===== src/rtl/ddr_read_arbiter.sv =====
// ddr_read_arbiter: shares one DDR read port among bitstream, reference-fetch and display requesters
module ddr_read_arbiter #(
   parameter int ADDR_W = 25,
   parameter int DATA_W = 64,
   parameter int LEN_W  = 5
) (
   input  logic              clk,
   input  logic              rst,
   input  logic              ext_mem_init_done,
   input  logic [2:0]        req,
   input  logic              bs_urgent,
   input  logic [ADDR_W-1:0] addr0,
   input  logic [ADDR_W-1:0] addr1,
   input  logic [ADDR_W-1:0] addr2,
   input  logic [LEN_W-1:0]  len0,
   input  logic [LEN_W-1:0]  len1,
   input  logic [LEN_W-1:0]  len2,
   output logic [2:0]        gnt,
   output logic [2:0]        done,
   output logic [2:0]        rd_valid,
   output logic [DATA_W-1:0] rd_data,
   output logic              mem_cmd_valid,
   input  logic              mem_cmd_ready,
   output logic [ADDR_W-1:0] mem_cmd_addr,
   output logic [LEN_W-1:0]  mem_cmd_len,
   input  logic              mem_rd_valid,
   input  logic [DATA_W-1:0] mem_rd_data,
   output logic              stray_beat
);
   localparam logic [1:0] IDLE = 2'd0, CMD = 2'd1, DATA = 2'd2;
   logic [1:0]       state, rr_last, rr_win, win;
   logic [LEN_W-1:0] beat_cnt;
   // cyclic search starting just after the last winner
   always_comb begin
      rr_win = rr_last == 2'd0 ? (req[1] ? 2'd1 : req[2] ? 2'd2 : 2'd0) :
               rr_last == 2'd1 ? (req[2] ? 2'd2 : req[0] ? 2'd0 : 2'd1) :
                                 (req[0] ? 2'd0 : req[1] ? 2'd1 : 2'd2);
      win = (bs_urgent && req[0]) ? 2'd0 : rr_win;
   end
   always_ff @(posedge clk) begin
      if (rst) begin
         state         <= IDLE;
         gnt           <= '0;
         done          <= '0;
         rd_valid      <= '0;
         rd_data       <= '0;
         mem_cmd_valid <= 1'b0;
         mem_cmd_addr  <= '0;
         mem_cmd_len   <= '0;
         stray_beat    <= 1'b0;
         rr_last       <= 2'd2;
         beat_cnt      <= '0;
      end else begin
         done     <= '0;
         rd_valid <= '0;
         if (mem_rd_valid && state != DATA) stray_beat <= 1'b1;
         if (state == IDLE && ext_mem_init_done && |req) begin
            gnt           <= 3'b001 << win;
            mem_cmd_addr  <= win == 2'd0 ? addr0 : win == 2'd1 ? addr1 : addr2;
            mem_cmd_len   <= win == 2'd0 ? len0 : win == 2'd1 ? len1 : len2;
            rr_last       <= win;
            mem_cmd_valid <= 1'b1;
            state         <= CMD;
         end
         if (state == CMD && mem_cmd_ready) begin
            mem_cmd_valid <= 1'b0;
            beat_cnt      <= '0;
            state         <= DATA;
         end
         if (state == DATA && mem_rd_valid) begin
            rd_data  <= mem_rd_data;
            rd_valid <= gnt;
            beat_cnt <= beat_cnt + 1'b1;
            if (beat_cnt == mem_cmd_len) begin
               done  <= gnt;
               gnt   <= '0;
               state <= IDLE;
            end
         end
      end
   end
endmodule


===== config.mk =====
export PLATFORM = ihp-sg13g2
export DESIGN_NAME = ddr_read_arbiter
export DESIGN_NICKNAME = d
export VERILOG_FILES = /design/src/rtl/ddr_read_arbiter.sv
export SDC_FILE = /design/constraint.sdc
export NUM_CORES = 1
export LEC_CHECK = 0
export BUFFER_PORTS_ARGS = -buffer_cell sg13g2_buf_2
export CAP_MARGIN = 25
export CORE_MARGIN = 20
export CORE_UTILIZATION = 48
export DETAILED_ROUTE_END_ITERATION = 16
export MAX_ROUTING_LAYER = Metal4
export PLACE_DENSITY = 0.84
export SKIP_LAST_GASP = 1
export SYNTH_ARGS = -nofsm -noshare
export SYNTH_HDL_FRONTEND = slang
export SYNTH_SLANG_ARGS = --single-unit

===== constraint.sdc =====
create_clock -name clk -period 1.5 [get_ports clk]
set_clock_uncertainty 0.15 [all_clocks]
set_input_delay 0.45 -clock clk [delete_from_list [all_inputs] [get_ports clk]]
set_output_delay 0.45 -clock clk [all_outputs]
set_load 0.005 [all_outputs]

==> impl_metrics.csv, run 1 <==
group,metric,value,unit
yosys,ys_top_cells_by_count,"193 x nand2_1, 114 x dfrbpq_1, 71 x a21oi_1",
yosys,synth_top_cell_area_share,57.8,%
critical_path,cp_data_required_time,1.57,ns
critical_path,critPathCaptureType,"flop",
pwr,pwr_density_cell,643,mW/mm^2
yosys,synth_top_area_cell,"dfrbpq_1",
clock_network,cts_buffers,49,
drt,route.metal4.wl,458,microns
drt,drc,0,
floorplan,fp.coreArea,0.0193,sq mm
clock_network,cts_tree,"built",
sta,fin_crit,1.33,ns
sta,hold_viol,0,
floorplan,initial_core_util,50.2,%
placed_design,dpl-instance-area,0.0132,sq mm
drt,wl,25600,microns
yosys,synth_comb_area_leader,"simple AND/OR/NAND/NOR gates",
clock_network,root_buffer,"buf_8",
clock_network,cts_setup_buffers,0,
yosys,synth_most_common_cell,"nand2_1",
yosys,yosys.area_share.xor_xnor,1.05,%
sta,fmax,750,MHz
finish,fin_nets,1174,
yosys,synth-compound-area-share,10.8,%
drt,vias,5048,
placed_design,gp_congestion,0.783,
finish,fill_cells,796,
outcome,status,"complete, but fails checks",
global_routing,track_usage,14.2,%
global_routing,antenna_found_initial,0,
clock_network,clkSlewWorstSetupHoldPaths,0.02,ns
yosys,ys_types,27,
clock_network,htree_levels,5,
placed_design,dpl.hpwl,20500,microns
placed_design,numPortBuffers,267,
critical_path,crit_fanout,8,
floorplan,num_rows,36,
sta,slew_viol_final,0,
yosys,synthSimpleGateAreaFrac,19.4,%
floorplan,io_pins,268,
floorplan,die_x,182,microns
finish,design_area,0.0148,sq mm
clock_network,clock_latency,0.35,ns
sta,setup_violations,0,
yosys,synthMuxAreaShare,5.82,%
critical_path,critPathLaunchType,"flop",
global_routing,grt_start_max_net_pins,17,
clock_network,cts_resized,0,
sta,slew_headroom,91.6,%
critical_path,r2r_slack,0.17,ns
critical_path,critPathKind,"reg2reg",
drt,viasPerCell,4.93,
global_routing,first_global_vias,5404,
finish,utilization,76.6,%
yosys,synth_ff_type,"dfrbpq_1",
outcome,violations,"fanout limit",
critical_path,cp.arrival,1.40,ns
sta,worstMarginPinSlew,0.211,ns
finish,antenna_cells,0,
yosys,yosysSeqAreaShare,57.8,%
drt,wirelength_metal2,13400,microns
sta,rsz0062_at_grt,"no",
sta,drv_fanout,1,
clock_network,hold_buffers,0,
yosys,avgSynthCellArea,17.5,sq um
floorplan,tapCellCount,0,
yosys,synth_warnings,1,
pwr,vdd_drop_max,43000,uV
drt,metal3_length,11800,microns
finish,drive_above_1_share,33.6,%
floorplan,die_h,182,microns
drt,drt-initial-drc-count,195,
drt,wl_per_cell,25.0,microns
finish,area_growth,52.6,%
run,maxCapViolCount,0,
drt,drt-pass1-iter-count,4,
pwr,p_total,0.00949,W
floorplan,dieArea,0.0331,sq mm
global_routing,grt_overflow,0,
pwr,p_leak,406,nW
clock_network,cts.sinks,114,
sta,period_share,88.8,%
clock_network,cts_max_path_buffers,3,
yosys,synth-seq-cells,114,
global_routing,grt_pass1_wl,38300,microns
yosys,syn_inst,551,
yosys,ys_top_cells_by_area,"dfrbpq_1 58%, nand2_1 14%, a21oi_1 6.7%",
hold_path,hold_class,"in2reg",
yosys,syn_area,0.00967,sq mm
drt,ant_nets,0,
[logic make-up after synthesis]
kind of cell    count (synthesis)
xor+xnor                        7
buf+inv                        45
mux                            31
compound gates                108
simple gates                  245
flops                         114
other cells                     1
[flip-flops by register name, summed over array words and instances (netlist names)]
register and cells:
rd_data 64, state 2, mem_cmd_len 5, rr_last 2, beat_cnt 5, gnt 3, mem_cmd_addr 25, done 3
mem_cmd_valid 1, stray_beat 1, rd_valid 3
[placed cells by master, fill, tap and decap left out]
cell type	instances
a21o_1	1
a21oi_1	71
a22oi_1	32
and2_1	9
and4_1	1
buf_1	43
buf_16	16
buf_2	277
buf_4	7
buf_8	43
dfrbpq_1	114
inv_1	18
mux2_1	31
nand2_1	193
nand2b_1	8
nand3_1	4
nand3b_1	2
nand4_1	2
nor2_1	14
nor2b_1	1
nor3_1	6
nor3_2	1
o21ai_1	4
or2_1	3
or4_1	1
tiehi	114
xnor2_1	4
xor2_1	3
[cell type report]
class / instances / area, sq um / area share, %
Clock buffer: 49 / 1500 / 10.2
Clock inverter: 14 / 76.2 / 0.516
Inverter: 4 / 21.8 / 0.148
Multi-Input combinational cell: 391 / 3580 / 24.3
Sequential cell: 114 / 5580 / 37.8
Tie cell: 114 / 827 / 5.61
Timing Repair Buffer: 337 / 3160 / 21.4
[worst max-delay path, stage by stage, from the launching register on]
cell and delay (ns):
dfrbpq_1 0.25, nand2b_1 0.13, nor2_1 0.13, buf_2 0.16, buf_1 0.18, nand2_1 0.10, a21oi_1 0.10
[routing by layer]
layer	part of all wire (%)	track usage, %
Metal5	0	-
Metal4	1.8	0
Metal3	46	16.9
Metal2	52	24.9
[worst paths after layout]
kind,startpoint,endpoint,cells after the start
max reg2reg,state[1],rd_data[30],6
max,state[1],rd_data[30],6
min reg2reg,gnt[1],rd_valid[1],1
min,mem_rd_data[12],rd_data[12],3
[power breakdown]
part | internal, W | total, W | switching [W]
clock network | 0.00318 | 0.00441 | 0.00123
logic | 0.000373 | 0.000696 | 0.000323
registers | 0.00432 | 0.00438 | 0.0000605
total | 0.00787 | 0.00949 | 0.00162
[stage by stage]
| stage | setup TNS [ns] | setup WS [ns] | std cells | hold WS [ns] |
|---|---|---|---|---|
| after floorplan | 0 | 0.128 | 664 | 0.119 |
| final | 0 | 0.167 | 1023 | 0.114 |
| after detailed placement | -0.985 | -0.0602 | 960 | 0.136 |
| after global placement | -0.0777 | -0.0187 | 960 | 0.126 |
| after CTS | 0 | 0.137 | 1023 | 0.0964 |
| after global routing | 0 | 0.0661 | 1023 | 0.0700 |
Note: power is estimated with default switching activity, not from simulation.
==> inputs of run 2 (changes only) <==
--- a/config.mk
+++ b/config.mk
@@ -6,12 +6,12 @@
 export NUM_CORES = 1
 export LEC_CHECK = 0
 export BUFFER_PORTS_ARGS = -buffer_cell sg13g2_buf_2
-export CAP_MARGIN = 25
+export CAP_MARGIN = 20
 export CORE_MARGIN = 20
-export CORE_UTILIZATION = 48
+export CORE_UTILIZATION = 45
 export DETAILED_ROUTE_END_ITERATION = 16
 export MAX_ROUTING_LAYER = Metal4
-export PLACE_DENSITY = 0.84
+export PLACE_DENSITY = 0.8
 export SKIP_LAST_GASP = 1
 export SYNTH_ARGS = -nofsm -noshare
 export SYNTH_HDL_FRONTEND = slang
==> run 2 against run 1 <==
Via count decreased by 1.1%. Non-clock buffer count increased by 8. Largest cell class unchanged. Wire length decreased by 3.6%. The flow still finishes with violations (fanout limit). Worst setup slack improved by 0.011 ns. Critical endpoint is now mem_cmd_addr[23]. Utilization decreased by 6.0 points. First-iteration DRC count decreased by 4.1%. Total power decreased by 0.27%. Clock power about the same.
==> impl_metrics.csv, run 2 (synthesis gave the netlist of run 1 again) <==
group,metric,value,unit
outcome,status,"complete, but fails checks",
global_routing,antenna_found_initial,0,
floorplan,die_x,187,microns
clock_network,cts_resized,0,
drt,route.metal4.wl,237,microns
floorplan,num_rows,38,
drt,vias,4994,
finish,regMostFlops,"rd_data",
outcome,violations,"fanout limit",
global_routing,track_usage,13.0,%
sta,rsz0062_at_grt,"no",
pwr,pwr_density_cell,638,mW/mm^2
sta,fin_crit,1.32,ns
clock_network,cts_buffers,49,
finish,design_area,0.0148,sq mm
sta,worstMarginPinSlew,0.207,ns
drt,metal3_length,11900,microns
finish,drive_above_1_share,33.6,%
sta,slew_viol_final,0,
floorplan,tapCellCount,0,
drt,drt-initial-drc-count,187,
sta,setup_violations,0,
critical_path,crit_fanout,8,
sta,hold_viol,0,
drt,ant_nets,0,
floorplan,io_pins,268,
finish,final_common_cell,"buf_2",
sta,fin_hold_ws,0.111,ns
finish,largestRegisters,"rd_data x64, mem_cmd_addr x25",
floorplan,die_h,187,microns
floorplan,initial_core_util,46.0,%
finish,largest_reg_flops,64,
clock_network,cts.sinks,114,
clock_network,hold_buffers,0,
finish,fin_nets,1182,
clock_network,cts_setup_buffers,0,
clock_network,htree_levels,5,
drt,viasPerCell,4.84,
finish,most-common-layout-cells,"276 x buf_2, 193 x nand2_1, 114 x dfrbpq_1, 114 x tiehi, 71 x a21oi_1",
sta,slew_headroom,91.7,%
placed_design,dpl.hpwl,20300,microns
clock_network,clkSlewWorstSetupHoldPaths,0.02,ns
hold_path,hold_class,"in2reg",
global_routing,grt_pass1_wl,36300,microns
floorplan,dieArea,0.0348,sq mm
global_routing,grt_start_max_net_pins,17,
placed_design,gp_congestion,0.801,
critical_path,critPathCaptureType,"flop",
finish,area_growth,53.4,%
finish,finalNonFillerCells,1031,
clock_network,root_buffer,"buf_8",
placed_design,pre_cts_ws,-0.111,ns
sta,drv_fanout,1,
drt,wl,24700,microns
drt,drc,0,
placed_design,place_inst,968,
drt,drt-pass1-iter-count,4,
critical_path,cp.arrival,1.41,ns
critical_path,critPathLaunchType,"flop",
finish,antenna_cells,0,
critical_path,cp_data_required_time,1.59,ns
placed_design,numPortBuffers,267,
pwr,vdd_drop_max,14900,uV
sta,fmax,757,MHz
drt,wl_per_cell,23.9,microns
pwr,p_leak,506,nW
clock_network,clock_latency,0.36,ns
sta,fin_setup_tns,0,ns
sta,period_share,88.1,%
floorplan,fp.coreArea,0.0210,sq mm
clock_network,cts_tree,"built",
global_routing,first_global_vias,5458,
critical_path,critPathKind,"reg2reg",
placed_design,dpl-instance-area,0.0133,sq mm
drt,wirelength_metal2,12600,microns
clock_network,cts_max_path_buffers,3,
run,maxCapViolCount,0,
global_routing,grt_overflow,0,
sta,setup_ws,0.178,ns
[run 2: cell types whose count changed in the layout (fill, tap and decap cells not counted)]
cell,delta
buf_1,+6
buf_2,-1
buf_4,+3
[run 2: layer usage]
| layer | up-vias | part of all wire, % | track usage (%) |
|---|---|---|---|
| Metal1 | 2772 | - | - |
| Metal2 | 2166 | 51 | 21.7 |
| Metal3 | 56 | 48 | 16.3 |
| Metal4 | 0 | 0.96 | 0 |
| Metal5 | - | 0 | - |
[run 2: worst max-delay path, cell delays in order, from the launching register on]
cell      delay [ns]
dfrbpq_1        0.20
nand2b_1        0.12
nor3_2          0.11
and4_1          0.31
buf_4           0.18
a22oi_1         0.09
nand2_1         0.05
[run 2: metrics by stage]
stage	util, %	power (W)
final	70.6	0.00946
after floorplan	-	0.00473
after CTS	70.6	0.00950
after global routing	70.6	0.00975
after global placement	63.0	0.00509
after detailed placement	63.0	0.00511
[run 2: power by group]
group | switching [W] | total (W) | internal [W]
registers | 0.0000601 | 0.00438 | 0.00432
logic | 0.000324 | 0.000702 | 0.000378
clock network | 0.00120 | 0.00438 | 0.00318
[run 2: path summary, 6_finish.rpt]
kind | end | startpoint | slack [ns] | cells after the start
worst max-delay path | mem_cmd_addr[23] | state[0] | 0.18 | 6
worst min register to register | stray_beat | stray_beat | 0.13 | 2
worst max register to register | mem_cmd_addr[23] | state[0] | 0.18 | 6
worst min-delay path | rd_data[37] | mem_rd_data[37] | 0.11 | 3
[run 2: final cells by class]
class                   instances  area (sq um)
multi-input cells             391          3580
fillers                       969          6190
inverters                       4          21.8
clock buffers                  49          1500
clock inverters                14          76.2
flip-flops and latches        114          5580
repair buffers                345          3240
tie cells                     114           827
==> inputs of run 3 (changes only) <==
--- a/config.mk
+++ b/config.mk
@@ -7,7 +7,7 @@
 export LEC_CHECK = 0
 export BUFFER_PORTS_ARGS = -buffer_cell sg13g2_buf_2
 export CAP_MARGIN = 20
-export CORE_MARGIN = 20
+export CORE_MARGIN = 24
 export CORE_UTILIZATION = 45
 export DETAILED_ROUTE_END_ITERATION = 16
 export MAX_ROUTING_LAYER = Metal4
==> run 3 against run 2 <==
The flow still finishes with violations (fanout limit). First-iteration DRC count shrank 2.7%. Hold slack about the same. Sequential power is essentially flat. Clock power is 0.9% higher. Total power is 0.30% higher. Clock-buffer cell count stayed put. Via count is 0.48% lower. Largest power group is now clock. Highest routed layer unchanged.
==> impl_metrics.csv, run 3 (synthesis gave the netlist of run 1 again) <==
group,metric,value,unit
outcome,status,"complete, but fails checks",
outcome,violations,"fanout limit",
critical_path,r2r_start,"state[1]",
global_routing,track_usage,12.5,%
clock_network,clock_latency,0.37,ns
floorplan,tapCellCount,0,
critical_path,path_buf_inv,2,
sta,setup_violations,0,
critical_path,critPathCaptureType,"flop",
finish,final_common_cell,"buf_2",
clock_network,cts_buffers,49,
hold_path,hold_class,"in2reg",
critical_path,path_cells,"nand2b_1 -> nor2_2 -> buf_2 -> buf_1 -> nand2_1 -> a21oi_1",
critical_path,r2r_slack,0.18,ns
sta,slew_viol_final,0,
pwr,switching_share,17.1,%
critical_path,r2r_end,"rd_data[27]",
critical_path,path_depth,6,
drt,wirelength_metal2,13200,microns
sta,fmax,759,MHz
drt,metal3_length,12700,microns
critical_path,endpoint,"rd_data[27]",
floorplan,num_rows,38,
critical_path,crit_slowest_cell,"dfrbpq_1",
finish,design_area,0.0148,sq mm
global_routing,grt_overflow,0,
floorplan,fp.coreArea,0.0210,sq mm
pwr,vdd_drop_max,20200,uV
drt,wl_per_cell,25.4,microns
finish,most-common-layout-cells,"283 x buf_2, 193 x nand2_1, 114 x dfrbpq_1, 114 x tiehi, 71 x a21oi_1",
finish,largest_reg_flops,64,
critical_path,crit_start,"state[1]",
finish,largestRegisters,"rd_data x64, mem_cmd_addr x25",
floorplan,dieArea,0.0379,sq mm
drt,drc,0,
sta,slew_headroom,92.2,%
sta,hold_viol,0,
finish,drive_above_1_share,34.0,%
finish,antenna_cells,0,
drt,vias,4970,
sta,period_share,87.8,%
pwr,p_comb_share,7.3,%
sta,drv_fanout,1,
hold_path,hold_start,"mem_rd_data[50]",
placed_design,dpl-instance-area,0.0132,sq mm
critical_path,crit_fanout,8,
sta,fin_crit,1.32,ns
placed_design,numPortBuffers,267,
drt,viasPerCell,4.85,
pwr,power.switching,0.00162,W
finish,finalNonFillerCells,1024,
placed_design,place_inst,961,
placed_design,gp_congestion,0.761,
critical_path,critPathKind,"reg2reg",
drt,ant_nets,0,
drt,wl,26000,microns
clock_network,root_buffer,"buf_8",
global_routing,grt_pass1_wl,38600,microns
clock_network,cts_max_path_buffers,3,
floorplan,io_pins,268,
pwr,p_total,0.00949,W
clock_network,clkSlewWorstSetupHoldPaths,0.02,ns
critical_path,cp.arrival,1.39,ns
floorplan,die_h,195,microns
finish,regMostFlops,"rd_data",
drt,drt-pass1-iter-count,4,
pwr,pwr_density_cell,643,mW/mm^2
critical_path,cp_slowest_stage_delay,0.24,ns
pwr,pwr-share-seq,46.2,%
placed_design,dpl.hpwl,21400,microns
finish,fin_nets,1175,
critical_path,rr_worst_depth,6,
drt,route.metal4.wl,155,microns
critical_path,cp_data_required_time,1.57,ns
finish,utilization,70.2,%
run,maxCapViolCount,0,
floorplan,die_x,195,microns
global_routing,grt_start_max_net_pins,17,
global_routing,first_global_vias,5384,
floorplan,initial_core_util,46.0,%
sta,worstMarginPinSlew,0.197,ns
drt,drt-initial-drc-count,182,
critical_path,crit_family,"simple AND/OR/NAND/NOR gates",
finish,area_growth,52.7,%
pwr,p_leak,500,nW
sta,rsz0062_at_grt,"no",
clock_network,htree_levels,5,
global_routing,antenna_found_initial,0,
critical_path,critPathLaunchType,"flop",
clock_network,cts.sinks,114,
pwr,p_int,0.00787,W
clock_network,cts_tree,"built",
pwr,pwr-share-clk,46.6,%
[run 3: worst reg2reg max path: cells and delay by family (launching register included)]
kind            cells  stage delay (ns)
flops               1             0.24
simple gates        3             0.37
buf+inv             2             0.33
compound gates      1             0.09
[run 3: repair_timing]
action,4_1_cts,5_1_grt
setup buffers,0,0
hold buffers,0,0
gates resized for setup,0,1
setup endpoints to repair,0,20
[run 3: worst min-delay path by stage]
stage	endpoint	cells past startpoint	slack, ns
2_1_floorplan	stray_beat	2	0.12
3_3_place_gp	stray_beat	2	0.12
3_5_place_dp	stray_beat	2	0.13
4_1_cts	rd_data[6]	3	0.09
5_1_grt	rd_data[50]	3	0.05
6_report	rd_data[50]	3	0.11
[run 3: metal layers]
layer	up-vias	share of wire (%)	global-route usage, %
Metal1	2765	-	-
Metal2	2176	51	20.7
Metal3	29	49	15.7
Metal4	0	0.60	0
Metal5	-	0	-
[run 3: power by group through the flow]
stage	combinational (W)	sequential, W	clock [W]
after floorplan	0.000329	0.00440	0
after global placement	0.000672	0.00441	0
after detailed placement	0.000684	0.00441	0
after CTS	0.000687	0.00438	0.00446
after global routing	0.000761	0.00440	0.00463
final	0.000690	0.00438	0.00442
[run 3: cell type report]
cell class	count	area (sq um)
fill	1026	6260
clock buffer	49	1500
tie	114	827
inverter	4	21.8
sequential	114	5580
multi-input combinational	391	3590
clock inverter	14	76.2
timing repair buffer	338	3170
[run 3: per-stage QoR]
stage / worst slack (ns) / hold slack, ns / TNS, ns
final: 0.183 / 0.111 / 0
after global routing: 0.0112 / 0.0475 / 0
after CTS: 0.137 / 0.0926 / 0
after detailed placement: -0.0564 / 0.128 / -1.33
after global placement: -0.0396 / 0.122 / -0.606
after floorplan: 0.128 / 0.119 / 0
